Note: the PDK is modified. The flow below ran on ASAP7 with modified .lib files, in which the cells' delays, pin capacitances and power were randomly rescaled. The results are therefore not those of the original ASAP7. The other PDK files (.lef, .gds, wire RC) are unchanged.

**src/rtl/mantissa_div_seq.sv**
```systemverilog
// rtl/mantissa_div_seq.sv - sequential restoring divider for normalised mantissas
// One quotient bit per clock; valid/ready on both the operand and the result side.
module mantissa_div_seq #(
    parameter int BASELINE       = 15,
    parameter int MANTISSA_WIDTH = 15,
    parameter int CNT_W          = 5
) (
    input  logic                                       clk,
    input  logic                                       rst_n,
    input  logic                                       in_valid,
    output logic                                       in_ready,
    input  logic [BASELINE-1:BASELINE-MANTISSA_WIDTH]  Mantissa_X,
    input  logic [BASELINE-1:BASELINE-MANTISSA_WIDTH]  Mantissa_Y,
    output logic                                       out_valid,
    input  logic                                       out_ready,
    output logic [BASELINE-1:BASELINE-MANTISSA_WIDTH]  Mantissa_Out,
    output logic                                       Shift,
    output logic                                       Inexact
);

    localparam int W = MANTISSA_WIDTH;

    typedef enum logic [1:0] {
        S_IDLE,
        S_NORM,
        S_ITER,
        S_DONE
    } state_t;

    state_t           r_state;
    logic [W:0]       r_a;
    logic [W:0]       r_b;
    logic [W+1:0]     r_rem;
    logic [W-1:0]     r_q;
    logic [CNT_W-1:0] r_cnt;
    logic             r_shift_n;
    logic             r_in_ready;
    logic             r_out_valid;
    logic [W-1:0]     r_mant_out;
    logic             r_shift;
    logic             r_inexact;

    logic [W+1:0]     w_b_ext;
    logic             w_bit;
    logic [W+1:0]     w_diff;
    logic [W+1:0]     w_rem_next;
    logic [W-1:0]     w_q_next;
    logic             w_last;

    // R stays below 2B, so the difference never needs bit W+1 and the shift drops nothing.
    // The hidden quotient bit falls off the top of the W-bit shift register.
    always_comb begin
        w_b_ext    = {1'b0, r_b};
        w_bit      = (r_rem >= w_b_ext);
        w_diff     = w_bit ? (r_rem - w_b_ext) : r_rem;
        w_rem_next = w_diff << 1;
        w_q_next   = {r_q[W-2:0], w_bit};
        w_last     = (r_cnt == CNT_W'(W));
    end

    always_ff @(posedge clk or negedge rst_n) begin
        if (!rst_n) begin
            r_state     <= S_IDLE;
            r_a         <= '0;
            r_b         <= '0;
            r_rem       <= '0;
            r_q         <= '0;
            r_cnt       <= '0;
            r_shift_n   <= 1'b0;
            r_in_ready  <= 1'b0;
            r_out_valid <= 1'b0;
            r_mant_out  <= '0;
            r_shift     <= 1'b0;
            r_inexact   <= 1'b0;
        end else begin
            case (r_state)
                S_IDLE: begin
                    if (r_in_ready && in_valid) begin
                        r_a        <= {1'b1, Mantissa_X};
                        r_b        <= {1'b1, Mantissa_Y};
                        r_in_ready <= 1'b0;
                        r_state    <= S_NORM;
                    end else begin
                        r_in_ready <= 1'b1;
                    end
                end
                S_NORM: begin
                    if (r_a >= r_b) begin
                        r_shift_n <= 1'b0;
                        r_rem     <= {1'b0, r_a};
                    end else begin
                        r_shift_n <= 1'b1;
                        r_rem     <= {r_a, 1'b0};
                    end
                    r_q     <= '0;
                    r_cnt   <= '0;
                    r_state <= S_ITER;
                end
                S_ITER: begin
                    r_q   <= w_q_next;
                    r_rem <= w_rem_next;
                    r_cnt <= r_cnt + 1'b1;
                    if (w_last) begin
                        r_out_valid <= 1'b1;
                        r_mant_out  <= w_q_next;
                        r_shift     <= r_shift_n;
                        r_inexact   <= |w_rem_next;
                        r_state     <= S_DONE;
                    end
                end
                S_DONE: begin
                    if (out_ready) begin
                        r_out_valid <= 1'b0;
                        r_in_ready  <= 1'b1;
                        r_state     <= S_IDLE;
                    end
                end
                default: begin
                    r_state <= S_IDLE;
                end
            endcase
        end
    end

    assign in_ready     = r_in_ready;
    assign out_valid    = r_out_valid;
    assign Mantissa_Out = r_mant_out;
    assign Shift        = r_shift;
    assign Inexact      = r_inexact;

endmodule

```
**config.mk**
```make
export PLATFORM = asap7
export DESIGN_NAME = mantissa_div_seq
export DESIGN_NICKNAME = d
export VERILOG_FILES = /design/src/rtl/mantissa_div_seq.sv
export SDC_FILE = /design/constraint.sdc
export NUM_CORES = 1
export LEC_CHECK = 0
export BUFFER_PORTS_ARGS = -buffer_cell BUFx2_ASAP7_75t_R
export CAP_MARGIN = 20
export CORE_MARGIN = 1
export CORE_UTILIZATION = 40
export CORNER = TC
export DETAILED_ROUTE_END_ITERATION = 6
export MAX_ROUTING_LAYER = M5
export PLACE_DENSITY = 0.56
export SETUP_SLACK_MARGIN = 40.0
export SKIP_LAST_GASP = 1
export SLEW_MARGIN = 40
export SYNTH_ARGS = -nofsm -noshare
export SYNTH_HDL_FRONTEND = slang
export SYNTH_SLANG_ARGS = --single-unit
export TC_NLDM_LIB_FILES = /design/modified/asap7sc7p5t_AO_RVT_TT_nldm_211120.lib /design/modified/asap7sc7p5t_INVBUF_RVT_TT_nldm_220122.lib /design/modified/asap7sc7p5t_OA_RVT_TT_nldm_211120.lib /design/modified/asap7sc7p5t_SIMPLE_RVT_TT_nldm_211120.lib /design/modified/asap7sc7p5t_SEQ_RVT_TT_nldm_220123.lib
export TNS_END_PERCENT = 1
```
**constraint.sdc**
```tcl
# times in ps, capacitances in fF
create_clock -name clk -period 1850 [get_ports clk]
set_input_delay 92.5 -clock clk [delete_from_list [all_inputs] [get_ports clk]]
set_output_delay 92.5 -clock clk [all_outputs]
set_load 2 [all_outputs]
```
**asap7_excerpts/config.mk**
```make
# From asap7/config.mk (excerpt)
# A value set with ?= is a default, which the design's own settings replace.
export DONT_USE_CELLS          = *x1p*_ASAP7* *xp*_ASAP7*
export DONT_USE_CELLS          += SDF* ICG*
export PLACE_DENSITY ?= 0.60
export MIN_ROUTING_LAYER       ?= M2
export MIN_CLK_ROUTING_LAYER   ?= M4
export MAX_ROUTING_LAYER       ?= M7
```
**asap7_excerpts/tech.lef**
```lef
# From asap7/lef/asap7_tech_1x_201209.lef (excerpt)
LAYER M2
  TYPE ROUTING ;
  DIRECTION HORIZONTAL ;
  WIDTH 0.018 ;
  PITCH 0.045 0.036 ;
END M2
LAYER M3
  TYPE ROUTING ;
  DIRECTION VERTICAL ;
  PITCH 0.036 ;
  WIDTH 0.018 ;
END M3
LAYER M4
  TYPE ROUTING ;
  DIRECTION HORIZONTAL ;
  PITCH 0.048 ;
  WIDTH 0.024 ;
END M4
LAYER M5
  TYPE ROUTING ;
  DIRECTION VERTICAL ;
  PITCH 0.048 ;
  WIDTH 0.024 ;
END M5
LAYER M6
  TYPE ROUTING ;
  DIRECTION HORIZONTAL ;
  PITCH 0.064 ;
  WIDTH 0.032 ;
END M6
LAYER M7
  TYPE ROUTING ;
  DIRECTION VERTICAL ;
  PITCH 0.064 ;
  WIDTH 0.032 ;
  TYPE ROUTING ;
  DIRECTION VERTICAL ;
END M7
# From asap7/lef/asap7sc7p5t_28_R_1x_220121a.lef (excerpt)
SITE asap7sc7p5t
  CLASS CORE ;
  SIZE 0.054 BY 0.270 ;
END asap7sc7p5t
```
**asap7_excerpts/setRC.tcl**
```tcl
# From asap7/setRC.tcl (excerpt)
# Resistance in kohm and capacitance in fF, per um of wire. Final timing uses extracted values instead.
set_layer_rc -layer M2 -resistance 4.62311E-02 -capacitance 1.84542E-01
set_layer_rc -layer M3 -resistance 3.63251E-02 -capacitance 1.53955E-01
set_layer_rc -layer M4 -resistance 2.03083E-02 -capacitance 1.89434E-01
set_layer_rc -layer M5 -resistance 1.93005E-02 -capacitance 1.71593E-01
set_layer_rc -layer M6 -resistance 1.18619E-02 -capacitance 1.76146E-01
set_layer_rc -layer M7 -resistance 1.25311E-02 -capacitance 1.47030E-01
set_wire_rc -signal -resistance 3.23151E-02 -capacitance 1.73323E-01
set_wire_rc -clock -resistance 5.13971E-02 -capacitance 1.44549E-01
```
**asap7_excerpts/modified/cells.lib**
```liberty
/* modified .lib: these are not the original PDK's values */
/* Excerpt of the modified library that the flow read. Cells: for some kinds of gate, the type with
   the most instances after synthesis of run 1. Some cells of the worst setup path after synthesis
   of run 1 are included. Delay tables are given for some arcs of that path, cut to the rows and
   columns near its slews and loads. Where several tables fit an arc's edges, the slowest sets its
   delay; tables that set no delay on this path are left out. Further tables are examples, with
   their first few index points only. Units and nominal conditions, the same in each file, are given
   once. Everything else is left out. */
/* /design/modified/asap7sc7p5t_AO_RVT_TT_nldm_211120.lib (modified) */
library (asap7sc7p5t_AO_RVT_TT_nldm_211120) {
  delay_model : table_lookup;
  capacitive_load_unit (1,ff);
  leakage_power_unit : "1pW";
  time_unit : "1ps";
  voltage_unit : "1V";
  nom_voltage : 0.7;
  lu_table_template (delay_template_7x7_x1) {
    variable_1 : input_net_transition;
    variable_2 : total_output_net_capacitance;
  }
  power_lut_template (power_template_7x7_x1) {
    variable_1 : input_transition_time;
    variable_2 : total_output_net_capacitance;
  }
  cell (AO21x1_ASAP7_75t_R) {
    area : 0.08748;
    leakage_power () {
      value : 178.36;
    }
    pin (Y) {
      direction : output;
      function : "(A1 * A2) + (B)";
      internal_power () {
        related_pin : "B";
        when : "(!A1 * !A2)";
        rise_power (power_template_7x7_x1) {
          index_1 ("5, 10, 20");
          index_2 ("0.72, 1.44, 2.88");
          values ( \
            "0.147565, 0.153484, 0.15833", \
            "0.141492, 0.147076, 0.1521", \
            "0.135541, 0.140247, 0.146587" \
          );
        }
      }
    }
    pin (A1) {
      direction : input;
      capacitance : 0.389217;
    }
    pin (A2) {
      direction : input;
      capacitance : 0.399014;
    }
    pin (B) {
      direction : input;
      capacitance : 0.399516;
    }
  }
  cell (AO221x1_ASAP7_75t_R) {
    area : 0.1458;
    pin (Y) {
      direction : output;
      function : "(A1 * A2) + (B1 * B2) + (C)";
      timing () {
        related_pin : "C";
        timing_sense : positive_unate;
        timing_type : combinational;
        when : "(A1 * !A2 * B1 * !B2)";
        cell_fall (delay_template_7x7_x1) {
          index_1 ("20, 40, 80");
          index_2 ("0.72, 1.44");
          values ( \
            "64.0813, 71.095", \
            "73.2754, 80.282", \
            "87.6319, 94.9549" \
          );
        }
      }
    }
    pin (A1) {
      direction : input;
      capacitance : 0.330337;
    }
    pin (A2) {
      direction : input;
      capacitance : 0.306324;
    }
    pin (B1) {
      direction : input;
      capacitance : 0.362485;
    }
    pin (B2) {
      direction : input;
      capacitance : 0.339468;
    }
    pin (C) {
      direction : input;
      capacitance : 0.337161;
    }
  }
}
/* /design/modified/asap7sc7p5t_INVBUF_RVT_TT_nldm_220122.lib (modified) */
library (asap7sc7p5t_INVBUF_RVT_TT_nldm_211120) {
  lu_table_template (delay_template_7x7_x1) {
    variable_1 : input_net_transition;
    variable_2 : total_output_net_capacitance;
  }
  power_lut_template (power_template_7x7_x1) {
    variable_1 : input_transition_time;
    variable_2 : total_output_net_capacitance;
  }
  cell (BUFx2_ASAP7_75t_R) {
    area : 0.0729;
    leakage_power () {
      value : 125.512;
    }
    pin (Y) {
      direction : output;
      function : "A";
      timing () {
        related_pin : "A";
        timing_sense : positive_unate;
        timing_type : combinational;
        cell_rise (delay_template_7x7_x1) {
          index_1 ("5, 10");
          index_2 ("1.44, 2.88, 5.76");
          values ( \
            "22.9664, 27.4629, 35.5656", \
            "25.3772, 29.7792, 38.0304" \
          );
        }
      }
      internal_power () {
        related_pin : "A";
        rise_power (power_template_7x7_x1) {
          index_1 ("5, 10");
          index_2 ("1.44, 2.88");
          values ( \
            "0.257214, 0.269514", \
            "0.251819, 0.263098" \
          );
        }
      }
    }
    pin (A) {
      direction : input;
      capacitance : 0.496879;
    }
  }
  cell (INVx1_ASAP7_75t_R) {
    area : 0.04374;
    leakage_power () {
      value : 51.6704;
    }
    pin (Y) {
      direction : output;
      function : "!A";
      timing () {
        related_pin : "A";
        timing_sense : negative_unate;
        timing_type : combinational;
        cell_rise (delay_template_7x7_x1) {
          index_1 ("5, 10, 20");
          index_2 ("0.72, 1.44");
          values ( \
            "9.4628, 13.4825", \
            "11.9181, 15.9138", \
            "15.8827, 20.918" \
          );
        }
      }
    }
    pin (A) {
      direction : input;
      capacitance : 0.477345;
    }
  }
}
/* /design/modified/asap7sc7p5t_OA_RVT_TT_nldm_211120.lib (modified) */
library (asap7sc7p5t_OA_RVT_TT_nldm_211120) {
  lu_table_template (delay_template_7x7_x1) {
    variable_1 : input_net_transition;
    variable_2 : total_output_net_capacitance;
  }
  cell (OA211x2_ASAP7_75t_R) {
    area : 0.11664;
    leakage_power () {
      value : 147.355;
    }
    pin (Y) {
      direction : output;
      function : "(A1 * B * C) + (A2 * B * C)";
      timing () {
        related_pin : "C";
        timing_sense : positive_unate;
        timing_type : combinational;
        when : "(A1 * A2 * B)";
        cell_fall (delay_template_7x7_x1) {
          index_1 ("20, 40");
          index_2 ("1.44, 2.88");
          values ( \
            "71.5768, 78.5028", \
            "84.6158, 91.5316" \
          );
        }
      }
    }
    pin (A1) {
      direction : input;
      capacitance : 0.488092;
    }
    pin (A2) {
      direction : input;
      capacitance : 0.516908;
    }
    pin (B) {
      direction : input;
      capacitance : 0.393812;
    }
    pin (C) {
      direction : input;
      capacitance : 0.404454;
    }
  }
}
/* /design/modified/asap7sc7p5t_SIMPLE_RVT_TT_nldm_211120.lib (modified) */
library (asap7sc7p5t_SIMPLE_RVT_TT_nldm_211120) {
  lu_table_template (delay_template_7x7_x1) {
    variable_1 : input_net_transition;
    variable_2 : total_output_net_capacitance;
  }
  cell (AND2x2_ASAP7_75t_R) {
    area : 0.08748;
    leakage_power () {
      value : 145.292;
    }
    pin (Y) {
      direction : output;
      function : "(A * B)";
    }
    pin (A) {
      direction : input;
      capacitance : 0.391494;
    }
    pin (B) {
      direction : input;
      capacitance : 0.426321;
    }
  }
  cell (AND5x1_ASAP7_75t_R) {
    area : 0.11664;
    pin (Y) {
      direction : output;
      function : "(A * B * C * D * E)";
      timing () {
        related_pin : "B";
        timing_sense : positive_unate;
        timing_type : combinational;
        cell_fall (delay_template_7x7_x1) {
          index_1 ("20, 40, 80");
          index_2 ("5.76, 11.52");
          values ( \
            "63.4351, 91.9588", \
            "73.4844, 101.973", \
            "87.735, 116.391" \
          );
        }
      }
    }
    pin (A) {
      direction : input;
      capacitance : 0.417518;
    }
    pin (B) {
      direction : input;
      capacitance : 0.378806;
    }
    pin (C) {
      direction : input;
      capacitance : 0.378055;
    }
    pin (D) {
      direction : input;
      capacitance : 0.37922;
    }
    pin (E) {
      direction : input;
      capacitance : 0.409069;
    }
  }
  cell (FAx1_ASAP7_75t_R) {
    area : 0.20412;
    pin (CON) {
      direction : output;
      function : "(!A * !B) + (!A * !CI) + (!B * !CI)";
      timing () {
        related_pin : "CI";
        timing_sense : negative_unate;
        timing_type : combinational;
        when : "(!A * B)";
        cell_rise (delay_template_7x7_x1) {
          index_1 ("5, 10, 20, 40");
          index_2 ("0.72, 1.44");
          values ( \
            "30.7585, 40.4356", \
            "33.32, 42.9568", \
            "38.3299, 48.1114", \
            "48.9413, 59.0693" \
          );
        }
      }
    }
    pin (SN) {
      direction : output;
      function : "(A * B * !CI) + (A * !B * CI) + (!A * B * CI) + (!A * !B * !CI)";
    }
    pin (A) {
      direction : input;
      capacitance : 1.75388;
    }
    pin (B) {
      direction : input;
      capacitance : 1.91684;
    }
    pin (CI) {
      direction : input;
      capacitance : 1.43468;
    }
  }
  cell (MAJx2_ASAP7_75t_R) {
    area : 0.13122;
    leakage_power () {
      value : 249.734;
    }
    pin (Y) {
      direction : output;
      function : "(A * B) + (A * C) + (B * C)";
    }
    pin (A) {
      direction : input;
      capacitance : 0.573713;
    }
    pin (B) {
      direction : input;
      capacitance : 1.0826;
    }
    pin (C) {
      direction : input;
      capacitance : 0.92065;
    }
  }
  cell (NAND2x1_ASAP7_75t_R) {
    area : 0.08748;
    leakage_power () {
      value : 98.5343;
    }
    pin (Y) {
      direction : output;
      function : "(!A) + (!B)";
      timing () {
        related_pin : "A";
        timing_sense : negative_unate;
        timing_type : combinational;
        cell_rise (delay_template_7x7_x1) {
          index_1 ("5, 10, 20");
          index_2 ("0.72, 1.44");
          values ( \
            "11.7261, 15.0757", \
            "13.6645, 17.124", \
            "17.7983, 21.1926" \
          );
        }
      }
    }
    pin (A) {
      direction : input;
      capacitance : 0.70303;
    }
    pin (B) {
      direction : input;
      capacitance : 0.703135;
    }
  }
  cell (NOR2x1_ASAP7_75t_R) {
    area : 0.08748;
    leakage_power () {
      value : 100.117;
    }
    pin (Y) {
      direction : output;
      function : "(!A * !B)";
    }
    pin (A) {
      direction : input;
      capacitance : 0.911238;
    }
    pin (B) {
      direction : input;
      capacitance : 0.925634;
    }
  }
  cell (NOR3x1_ASAP7_75t_R) {
    area : 0.16038;
    pin (Y) {
      direction : output;
      function : "(!A * !B * !C)";
      timing () {
        related_pin : "C";
        timing_sense : negative_unate;
        timing_type : combinational;
        cell_fall (delay_template_7x7_x1) {
          index_1 ("10, 20, 40");
          index_2 ("0.72, 1.44");
          values ( \
            "22.6737, 27.0539", \
            "28.4968, 32.918", \
            "38.4118, 43.8389" \
          );
        }
      }
    }
    pin (A) {
      direction : input;
      capacitance : 1.19741;
    }
    pin (B) {
      direction : input;
      capacitance : 1.16317;
    }
    pin (C) {
      direction : input;
      capacitance : 1.12403;
    }
  }
  cell (OR2x2_ASAP7_75t_R) {
    area : 0.08748;
    leakage_power () {
      value : 127.658;
    }
    pin (Y) {
      direction : output;
      function : "(A) + (B)";
      timing () {
        related_pin : "A";
        timing_sense : positive_unate;
        timing_type : combinational;
        cell_rise (delay_template_7x7_x1) {
          index_1 ("5, 10, 20");
          index_2 ("1.44, 2.88, 5.76");
          values ( \
            "21.8674, 25.8548, 32.9877", \
            "23.9525, 27.9587, 35.0949", \
            "27.9323, 31.8868, 39.0201" \
          );
        }
      }
    }
    pin (A) {
      direction : input;
      capacitance : 0.430709;
    }
    pin (B) {
      direction : input;
      capacitance : 0.442649;
    }
  }
  cell (TIEHIx1_ASAP7_75t_R) {
    area : 0.04374;
    leakage_power () {
      value : 0.868065;
    }
    pin (H) {
      direction : output;
      function : "1";
    }
  }
  cell (XNOR2x2_ASAP7_75t_R) {
    area : 0.16038;
    leakage_power () {
      value : 231.806;
    }
    pin (Y) {
      direction : output;
      function : "(A * B) + (!A * !B)";
      timing () {
        related_pin : "A";
        timing_sense : positive_unate;
        timing_type : combinational;
        when : "B";
        cell_rise (delay_template_7x7_x1) {
          index_1 ("5, 10, 20");
          index_2 ("1.44, 2.88, 5.76");
          values ( \
            "43.3476, 50.6631, 63.2262", \
            "45.6331, 52.9476, 65.5132", \
            "50.0832, 57.3736, 69.8924" \
          );
        }
      }
    }
    pin (A) {
      direction : input;
      capacitance : 0.700312;
    }
    pin (B) {
      direction : input;
      capacitance : 0.677051;
    }
  }
}
/* /design/modified/asap7sc7p5t_SEQ_RVT_TT_nldm_220123.lib (modified) */
library (asap7sc7p5t_SEQ_RVT_TT_nldm_220123) {
  lu_table_template (delay_template_7x7) {
    variable_1 : input_net_transition;
    variable_2 : total_output_net_capacitance;
  }
  power_lut_template (passive_power_template_7x1) {
    variable_1 : input_transition_time;
  }
  cell (DFFASRHQNx1_ASAP7_75t_R) {
    area : 0.37908;
    leakage_power () {
      value : 398.206;
    }
    pin (QN) {
      direction : output;
      function : "IQN";
      timing () {
        related_pin : "CLK";
        timing_sense : non_unate;
        timing_type : rising_edge;
        cell_fall (delay_template_7x7) {
          index_1 ("5, 10");
          index_2 ("2.88, 5.76");
          values ( \
            "86.0366, 103.226", \
            "88.2501, 105.439" \
          );
        }
      }
    }
    pin (CLK) {
      direction : input;
      capacitance : 0.425867;
      internal_power () {
        when : "(!D * !RESETN * !SETN * !QN)";
        rise_power (passive_power_template_7x1) {
          index_1 ("5, 10");
          values ( \
            "0.448584, 0.443701" \
          );
        }
      }
    }
    pin (D) {
      direction : input;
      capacitance : 0.516745;
    }
    pin (RESETN) {
      direction : input;
      capacitance : 0.680607;
    }
    pin (SETN) {
      direction : input;
      capacitance : 0.993094;
    }
    ff (IQN,IQNN) {
      clear : "!SETN";
      clocked_on : "CLK";
      next_state : "!D";
      preset : "!RESETN";
    }
  }
}
```
# results with the modified .lib
Yosys cells after proc, flatten, opt, wreduce, memory -nomap -nowiden --
Cells that the tools add are included.
Storage, ports and cells: bits of input ports 34, register bits 90, output and inout port bits 19, logic and storage cells 50
Operators by class: $lt $le $gt $ge 2, equality and inequality tests 7, reductions and logical operators 11, add/sub/neg operators 2, mux-type cells 16
Operator list (number):
- case mux 17 bit (2 select lines) | 1
- case mux 14 bit (2 select lines) | 1
- >= comparator 17 x 16 -> 1 bit | 1
- 2-to-1 mux 17 bit | 1
- >= comparator 16 bit | 1
- 2-to-1 mux 16 bit | 1
- OR reduction 16 bit | 1
- subtractor 16 bit | 1
- case mux 5 bit (2 select lines) | 1
- case mux 2 bit (4 select lines) | 1
- 2-to-1 mux 2 bit | 3
- != test 2 bit, second input constant | 3
- AND reduction 2 bit | 3
- AND reduction 3 bit | 2
- nonzero test 2 bit | 3
- adder 5 x 1 -> 5 bit, second input constant | 1
- equality test 5 x 4 -> 1 bit, second input constant | 1
- 2-to-1 mux 1 bit | 5
- equality test 2 bit, second input constant | 2
- case mux 1 bit (2 select lines) | 2
- equality test 2 x 1 -> 1 bit, second input constant | 1
- logical NOT 2 bit | 1
- logical AND 1 bit | 1

Depth between registers and ports, before layout --
Gate-level depths: netlist of run 1.
word-level depth 3, mapped depth 14, mapped depth without buffers 13

Least setup slack after synthesis of run 1 --
Ideal clock, no wire load.
kind register to register, start reg r_rem[0], end reg r_inexact (netlist: Inexact), path slack 1122.4 ps, setup time 28.6 ps, clock period less this slack 727.6 ps, stages on the path, launching flop included 13, buffers on the path 0, arrival 699.1 ps, data required time 1821.4 ps, path through DFFASRHQNx1 AND2x2 FAx1 AO21x1 AO221x1 AO31x2 AO21x1 AO21x1 NOR3x1 AO221x1 OA211x2 AND5x1 AOI22x1
Between the ends: longest elaborated chain between the ends 3, elaborated cells on any way between the ends 4, classes of those cells add/sub (1); order compare (1); mux (1); reduce/logical (1)
Ends and longest elaborated chain:
- from (decl) | RTL line 33 | logic [W+1:0] r_rem;
- from (signal assigned) | RTL line 90 | r_rem <= {1'b0, r_a};
- from (signal assigned) | RTL line 93 | r_rem <= {r_a, 1'b0};
- from (signal assigned) | RTL line 101 | r_rem <= w_rem_next;
- subtractor 16 bit / >= comparator 17 x 16 -> 1 bit (equally long branches) | RTL line 55, 54
- 2-to-1 mux 16 bit (*) | RTL line 55 | w_diff = w_bit ? (r_rem - w_b_ext) : r_rem;
- OR reduction 16 bit (*) | RTL line 107 | r_inexact <= |w_rem_next;
- to (signal assigned) | RTL line 107
- to (decl) | RTL line 41 | logic r_inexact;
Mark *: on every way between the ends. The rest lies on a longest branch, timed or not. A chain may end at the register's enable or synchronous reset.

Worst setup path in the final report of run 1 --
start reg r_b[7], end reg r_inexact (netlist: Inexact)
Between the ends: longest elaborated chain between the ends 3, elaborated cells on any way between the ends 4, classes of those cells add/sub (1); order compare (1); mux (1); reduce/logical (1)
Ends and longest elaborated chain:
- from (decl) | RTL line 32 | logic [W:0] r_b;
- from (signal assigned) | RTL line 80 | r_b <= {1'b1, Mantissa_Y};
- subtractor 16 bit / >= comparator 17 x 16 -> 1 bit (equally long branches) | RTL line 55, 54
- 2-to-1 mux 16 bit (*) | RTL line 55
- OR reduction 16 bit (*) | RTL line 107
Marks and branches as above.

The excerpt's cells in the synthesized netlist of run 1 --
Cells by type:
- DFFASRHQNx1 | number 89, area of all instances 33.738 µm²
- BUFx2 | number 75, area of all instances 5.468 µm²
- INVx1 | number 66, area of all instances 2.887 µm²
- AO21x1 | number 61, area of all instances 5.336 µm²
- NAND2x1 | number 48, area of all instances 4.199 µm²
- OA211x2 | number 42, area of all instances 4.899 µm²
- NOR2x1 | number 38, area of all instances 3.324 µm²
- AND2x2 | number 35, area of all instances 3.062 µm²
- XNOR2x2 | number 26, area of all instances 4.170 µm²
- AO221x1 | number 23, area of all instances 3.353 µm²
- OR2x2 | number 18, area of all instances 1.575 µm²
- MAJx2 | number 11, area of all instances 1.443 µm²
- AND5x1 | number 4, area of all instances 0.467 µm²
- NOR3x1 | number 3, area of all instances 0.481 µm²
- FAx1 | number 1, area of all instances 0.204 µm²
- TIEHIx1 | number 1, area of all instances 0.044 µm²
- types not in the excerpt (29) | number 123, area of all instances 14.944 µm²
- all cells | number 664, area of all instances 89.594 µm²

Slew, load and delay along the worst setup path after synthesis of run 1 --
Ideal clock, no wire load.
Start of the path: kind register to register, clock arrival at the launching flip-flop 0.0 ps
Arcs:
- DFFASRHQNx1 | arc CLK->QN, transitions rise->fall, input transition 0.0 ps, output load 3.76 fF, cell delay 89.0 ps
- AND2x2 | arc A->Y, transitions fall->fall, input transition 56.0 ps, output load 1.43 fF, cell delay 54.7 ps
- FAx1 | arc CI->CON, transitions fall->rise, input transition 17.6 ps, output load 1.10 fF, cell delay 42.2 ps
- AO21x1 | arc B->Y, transitions rise->rise, input transition 80.7 ps, output load 0.75 fF, cell delay 55.2 ps
- AO221x1 | arc B1->Y, transitions rise->rise, input transition 24.2 ps, output load 1.42 fF, cell delay 63.1 ps
- AO31x2 | arc A2->Y, transitions rise->rise, input transition 38.8 ps, output load 1.10 fF, cell delay 53.2 ps
- AO21x1 | arc A2->Y, transitions rise->rise, input transition 23.4 ps, output load 1.10 fF, cell delay 45.8 ps
- AO21x1 | arc A2->Y, transitions rise->rise, input transition 28.0 ps, output load 1.43 fF, cell delay 50.7 ps
- NOR3x1 | arc C->Y, transitions rise->fall, input transition 33.6 ps, output load 0.34 fF, cell delay 32.5 ps
- AO221x1 | arc C->Y, transitions fall->fall, input transition 34.9 ps, output load 1.10 fF, cell delay 74.6 ps
- OA211x2 | arc C->Y, transitions fall->fall, input transition 29.1 ps, output load 0.37 fF, cell delay 72.3 ps
- AND5x1 | arc B->Y, transitions fall->fall, input transition 20.3 ps, output load 0.78 fF, cell delay 38.9 ps
- AOI22x1 | arc B2->Y, transitions fall->rise, input transition 14.8 ps, output load 0.52 fF, cell delay 26.7 ps
At the end point: arrival 699.1 ps, data required time 1821.4 ps, path slack 1122.4 ps

# results with the modified .lib
==> results of run 1 <==
-- cell type report --
class / count / area share, %
Timing Repair Buffer: 65 / 5.983
Tap cell: 110 / 3.266
Clock inverter: 5 / 0.8610
Tie cell: 89 / 3.964
Inverter: 69 / 3.177
Clock buffer: 11 / 1.440
Sequential cell: 89 / 34.35
Multi-Input combinational cell: 421 / 46.96
-- routing by layer --
layer / vias to the layer above / global-route usage [%] / part of all wire (%)
M7: - / - / 0
M6: 0 / - / 0
M5: 0 / 1.766 / 2.1
M4: 42 / 1.622 / 6.4
M3: 266 / 15.28 / 48
M2: 3392 / 19.41 / 43
M1: 2258 / - / -
-- stage by stage --
step / setup slack (ps) / area [sq um] / instances
floorplan: 1122 / 93.44 / 752
global placement: 1044 / 94.30 / 835
detailed placement: 1043 / 95.24 / 840
CTS: 1034 / 97.50 / 856
global route: 1000 / 98.21 / 859
finish: 1032 / 98.21 / 859
-- path summary, 6_finish.rpt --
path	from	to	slack, ps	cells past startpoint
min in group asynchronous	rst_n	r_b[11]	24	2
worst min register to register	Inexact	Inexact	79	1
max in group asynchronous	rst_n	r_q[13]	1609	5
worst min-delay path	out_ready	r_state[1]	20	2
worst max register to register	r_b[7]	Inexact	1032	11
worst max-delay path	r_b[7]	Inexact	1032	11
-- state kept, by name (all words and copies together) (netlist names), 2 cells and up --
signal and count:
r_a 16, r_cnt 5, r_b 15, r_state 2, Mantissa_Out 15, r_q 14
r_rem 17
-- placed cells by master, fill, tap and decap left out, types with 6 or more instances in the layout --
master and count:
AND2x2 35, AND3x1 9, AND4x1 6, AO21x1 60, AO221x1 23, AOI21x1 17
BUFx2 52, BUFx4 10, DFFASRHQNx1 89, INVx1 66, MAJx2 11, NAND2x1 48
NOR2x1 38, OA211x2 42, OA21x2 24, OR2x2 18, TIEHIx1 89, XNOR2x1 9
XNOR2x2 26, XOR2x2 6
-- cells by family (layout without fill, tap and decap cells) --
family,after synthesis,after routing
AOI/OAI and AO/OA,190,190
xor gates and xnor gates,42,42
adders and majority gates,14,14
buffers and inverters,153,150
DFF,89,89
other,1,89
and+or+nand+nor,175,175
-- power by group --
part           switching, mW  leakage, nW  internal, mW  total, mW
Clock                 0.0198         2.24        0.0234     0.0431
Sequential            0.0294         20.8         0.151      0.180
Combinational          0.132         50.6         0.233      0.365
Total                  0.182         73.7         0.407      0.588
==> impl_metrics.env, run 1 <==
export IMPL_status="complete, no violations"
export IMPL_n_fill_cell=1154
export IMPL_max_cap_violations=0
export IMPL_synth_area_leaders="DFFASRHQNx1, BUFx2, AO21x1"
export IMPL_startpoint_type="register"
export IMPL_grt_use_total_pct=10.14
export IMPL_slew_headroom_pct=47.69
export IMPL_seqCellArea_sq_um=33.74
export IMPL_path_class="reg2reg"
export IMPL_critical_path_max_stage_delay_ps=120
export IMPL_cts_made_buffers=9
export IMPL_drc=0
export IMPL_cts_tree="done"
export IMPL_period_minus_slack_ps=818.1
export IMPL_synthCells=664
export IMPL_wl_mm=1.812
export IMPL_seq_area_frac_synth_pct=37.66
export IMPL_postCtsSetupBuffers=0
export IMPL_synth_comb_area_leader="compound AO/OA/AOI/OAI gates"
export IMPL_cp_data_required_time_ps=1912
export IMPL_setup_viol=0
export IMPL_hpwl_mm=1.337
export IMPL_finalSetupTns_ps=0
export IMPL_yosys_area_top_type="DFFASRHQNx1"
export IMPL_synth_cell_types=45
export IMPL_timing_hold_ws_ps=20.43
export IMPL_first_iter_violations=199
export IMPL_cts_path_max_buffers=2
export IMPL_coreArea_sq_um=221.3
export IMPL_powerDensity_mw_per_mm2=5991
export IMPL_chipWidth_microns=16.97
export IMPL_cp_num_buf_inv=0
export IMPL_async_flop_share_pct=100.0
export IMPL_yosys_area_top_type_share_pct=37.66
export IMPL_area_growth_pct=9.618
export IMPL_yosysMostFrequentCell="DFFASRHQNx1"
export IMPL_fmax_ghz=1.222
export IMPL_port_buffers=52
export IMPL_wl_m2_microns=787
export IMPL_ys_ff_latch=89
export IMPL_grt_max_degree=59
export IMPL_synth_compound_area_share_pct=23.65
export IMPL_nets=779
export IMPL_cts_root_buf="BUFx4"
export IMPL_clkSinkCount=89
export IMPL_grt_pass1_vias=5528
export IMPL_finClkSkew_ps=6.794
export IMPL_peakVddDrop_uv=1447
export IMPL_antenna_cells=0
export IMPL_postLayoutCoreUtil_pct=44.37
export IMPL_finalPower_mw=0.5884
export IMPL_layout_drive_gt1_share_pct=34.98
export IMPL_ctsHoldBuffers=0
export IMPL_rsz0062_at_grt="false"
export IMPL_cts_resized=0
export IMPL_place_gp_congestion=0.5909
export IMPL_synth_xor_xnor_area_share_pct=7.681
export IMPL_clk_pin_slew_ps=38
export IMPL_crit_chain="XNOR2x1 > AND2x4 > AND2x4 > AO221x1 > AO21x2 > AO21x2 > AND2x2 > AO221x1 > OA211x2 > AND5x1 > AOI22x1"
export IMPL_num_vias=5958
export IMPL_worstPathArrival_ps=880
export IMPL_first_pass_iters=4
export IMPL_syn_area_sq_um=89.59
export IMPL_grt_pass1_wl_mm=2.838
export IMPL_m4_length_microns=116
export IMPL_slew_viol_final=0
export IMPL_wl_per_cell_microns=2.109
export IMPL_die_area_sq_um=287.8
export IMPL_initial_utilization_pct=40.48
export IMPL_max_slew_worst_pin_slew_ps=167.4
export IMPL_leakage_nw=73.68
export IMPL_endpoint_kind="register"
export IMPL_multi_input_area_sq_um=46.12
export IMPL_htree_levels=3
export IMPL_fin_crit_sh_pct=44.22
export IMPL_synthSimpleGateAreaFrac_pct=17.97
export IMPL_crit_path_top_delay_cell="DFFASRHQNx1"
export IMPL_crit_fanout=23
export IMPL_synth_top_cells_by_count="DFFASRHQNx1, BUFx2, INVx1"
export IMPL_die_h_microns=16.97
export IMPL_critPathTopFamily="compound AO/OA/AOI/OAI gates"
export IMPL_hp_class="in2reg"
export IMPL_wl_m3_microns=870
export IMPL_synthAdderAreaFrac_pct=2.164
export IMPL_antenna_left=0
export IMPL_yosys_warnings=1
export IMPL_avgViaCountPerCell=6.936
export IMPL_hold_violations=0
export IMPL_pin_count=53
export IMPL_grt_overflow_total=0
export IMPL_clk_latency_ps=91
export IMPL_rows=55
export IMPL_avgSynthCellArea_sq_um=0.1349
export IMPL_synth_ff_type="DFFASRHQNx1"
(Power assumes the default switching activity.)
==> inputs of run 2 (changes only) <==
ABC_AREA = 1   (was unset)
PLACE_DENSITY = 0.58   (was 0.56)
clock period = 750 ps   (was 1850 ps; I/O delays follow)
# results with the modified .lib
==> run 2 against run 1 <==
Count of clock-buffer cells in the layout did not move. Critical path depth increased by 10. Utilization up 1.4 points. Cell count is 35% higher. Non-clock buffer count increased by 32. Global-route usage down 0.19 points. Cell area grew 23%. Die area is 16% higher. Sequential cell count stayed put. Sequential share of layout area is 6.4 points lower.
==> impl_metrics.env, run 2 <==
export IMPL_drc=0
export IMPL_avgViaCountPerCell=5.938
export IMPL_synth_area_leaders="DFFASRHQNx1, NAND2x1, NAND2x2"
export IMPL_grtUsagem4_pct=1.441
export IMPL_dp_cells=1113
export IMPL_nets=1072
export IMPL_antenna_cells=0
export IMPL_rsz0062_at_grt="false"
export IMPL_max_slew_worst_pin_slew_ps=159.3
export IMPL_fmax_ghz=1.622
export IMPL_period_minus_slack_ps=616.5
export IMPL_rows=60
export IMPL_grt_pass1_wl_mm=3.285
export IMPL_yosys_warnings=1
export IMPL_postLayoutCoreUtil_pct=45.81
export IMPL_async_flop_share_pct=100.0
export IMPL_slew_headroom_pct=50.21
export IMPL_yosysMostFrequentCell="NAND2x1"
export IMPL_synthCells=883
export IMPL_cp_data_required_time_ps=819
export IMPL_finalSetupTns_ps=0
export IMPL_worstPathArrival_ps=686
export IMPL_synth_ff_type="DFFASRHQNx1"
export IMPL_first_iter_violations=112
export IMPL_grt_use_total_pct=9.955
export IMPL_postCtsSetupBuffers=0
export IMPL_wl_mm=2.065
export IMPL_path_class="reg2reg"
export IMPL_pin_count=53
export IMPL_top_register="r_rem"
export IMPL_startpoint_type="register"
export IMPL_htree_levels=3
export IMPL_avgSynthCellArea_sq_um=0.1203
export IMPL_area_growth_pct=13.55
export IMPL_first_pass_iters=4
export IMPL_synth_cell_types=35
export IMPL_cts_root_buf="BUFx4"
export IMPL_setup_viol=0
export IMPL_cts_made_buffers=9
export IMPL_synth_top_cells_by_count="NAND2x1, INVx1, DFFASRHQNx1"
export IMPL_finClkSkew_ps=7.624
export IMPL_instances_no_fill=1162
export IMPL_hp_class="in2reg"
export IMPL_fin_crit_sh_pct=82.20
export IMPL_crit_fanout=19
export IMPL_initial_utilization_pct=40.34
export IMPL_chipWidth_microns=18.30
export IMPL_syn_area_sq_um=106.2
export IMPL_preCtsSetupSlack_ps=146.3
export IMPL_hpwl_mm=1.612
export IMPL_clk_pin_slew_ps=41
export IMPL_die_h_microns=18.30
export IMPL_top_regs="r_rem x17, r_a x16"
export IMPL_coreArea_sq_um=263.3
export IMPL_port_buffers=52
export IMPL_wl_per_cell_microns=1.777
export IMPL_clkSinkCount=89
export IMPL_ys_ff_latch=89
export IMPL_grtUsagem3_pct=15.52
export IMPL_max_cap_violations=0
export IMPL_cts_tree="done"
export IMPL_seq_area_frac_synth_pct=31.76
export IMPL_grtUsagem2_pct=18.71
export IMPL_num_vias=6900
export IMPL_yosys_area_top_type_share_pct=31.76
export IMPL_layout_drive_gt1_share_pct=28.12
export IMPL_largest_reg_flops=17
export IMPL_clk_latency_ps=93
export IMPL_grt_max_degree=55
export IMPL_yosys_area_top_type="DFFASRHQNx1"
export IMPL_antenna_left=0
export IMPL_mostFrequentLayoutCell="NAND2x1"
export IMPL_status="complete, no violations"
export IMPL_grt_busiest_layer="M2"
export IMPL_die_area_sq_um=334.7
export IMPL_place_gp_congestion=0.5926
export IMPL_grt_overflow_total=0
export IMPL_endpoint_kind="register"
export IMPL_hold_violations=0
export IMPL_cts_path_max_buffers=2
export IMPL_slew_viol_final=0
export IMPL_grt_pass1_vias=6460
export IMPL_fin_ws_ps=133.5
export IMPL_final_cell_mix="NAND2x1, INVx1, DFFASRHQNx1, TIEHIx1, BUFx2"
==> run 2: cell count changes after synthesis, sizes merged, moves of 32 or more <==
| cell | previous run | this run |
|---|---|---|
| NAND2 | 49 | 327 |
| INV | 69 | 192 |
| AO21 | 63 | 13 |
| NAND3 | 0 | 48 |
| BUF | 84 | 42 |
| OA211 | 42 | 0 |
| AND2 | 38 | 1 |
| OR3 | 5 | 41 |
| XNOR2 | 35 | 3 |
==> run 2: logic make-up after synthesis <==
| family | after synthesis | synth area share, % |
|---|---|---|
| AOI/OAI and AO/OA | 102 | 10.66 |
| xor gates and xnor gates | 10 | 1.510 |
| adders and majority gates | 6 | 0.8098 |
| buffers and inverters | 234 | 12.11 |
| DFF | 89 | 31.76 |
| other | 1 | 0.04117 |
| and+or+nand+nor | 441 | 43.11 |
==> run 2: area by class of cell <==
type	instances	area, sq um
sequential	89	33.74
fill	1462	142.7
clock inverter	5	1.487
tie	89	3.893
multi-input combinational	559	59.59
timing repair buffer	97	7.377
clock buffer	11	1.560
tap	120	3.499
inverter	192	9.477
==> run 2: worst max-delay path, stage by stage, from the launching register on <==
cell,delay [ps]
DFFASRHQNx1,124
INVx2,29
NAND2x1,17
NAND2x2,19
NAND2x2,12
NAND2x2,17
NAND2x2,13
NAND2x2,18
NAND2x2,16
NAND2x2,17
NAND2x2,35
NAND3x2,80
INVx2,40
NAND2x1,28
NAND2x2,18
NAND2x2,16
INVx3,11
NAND2x2,11
NOR2x1,17
NAND2x1,18
NAND2x1,14
NAND2x2,13
==> run 2: routing by layer <==
layer  share of wire [%]  wire, microns
M5                   1.5             32
M6                     0              0
M3                    49           1011
M4                   4.8            100
M7                     0              0
M2                    45            922
==> run 2: path summary, 6_finish.rpt <==
kind	cells after the start	slack, ps	endpoint	from
max in group asynchronous	3	690	Mantissa_Out[10]	rst_n
min reg2reg	1	76	Mantissa_Out[13]	r_q[12]
min	5	6	in_ready	out_ready
max reg2reg	21	133	Inexact	r_rem[1]
max	21	133	Inexact	r_rem[1]
min in group asynchronous	3	8	r_a[8]	rst_n
==> run 2: stage by stage <==
stage	hold WS (ps)	area (sq um)
after floorplan	10.41	110.1
after global placement	75.31	114.8
after CTS	1.777	120.6
after global routing	0.4777	120.6
final	6.237	120.6
after detailed placement	73.93	115.1
==> run 2: timing repair <==
item                                   in CTS  in global routing
setup endpoints to repair                   0                  0
endpoints found under the hold margin      84                  0
hold buffers                               33                  0
Power of run 2 is left out: the tool's default activity adds up to more than one toggle a clock period on the data nets, which glitch-free logic cannot reach.
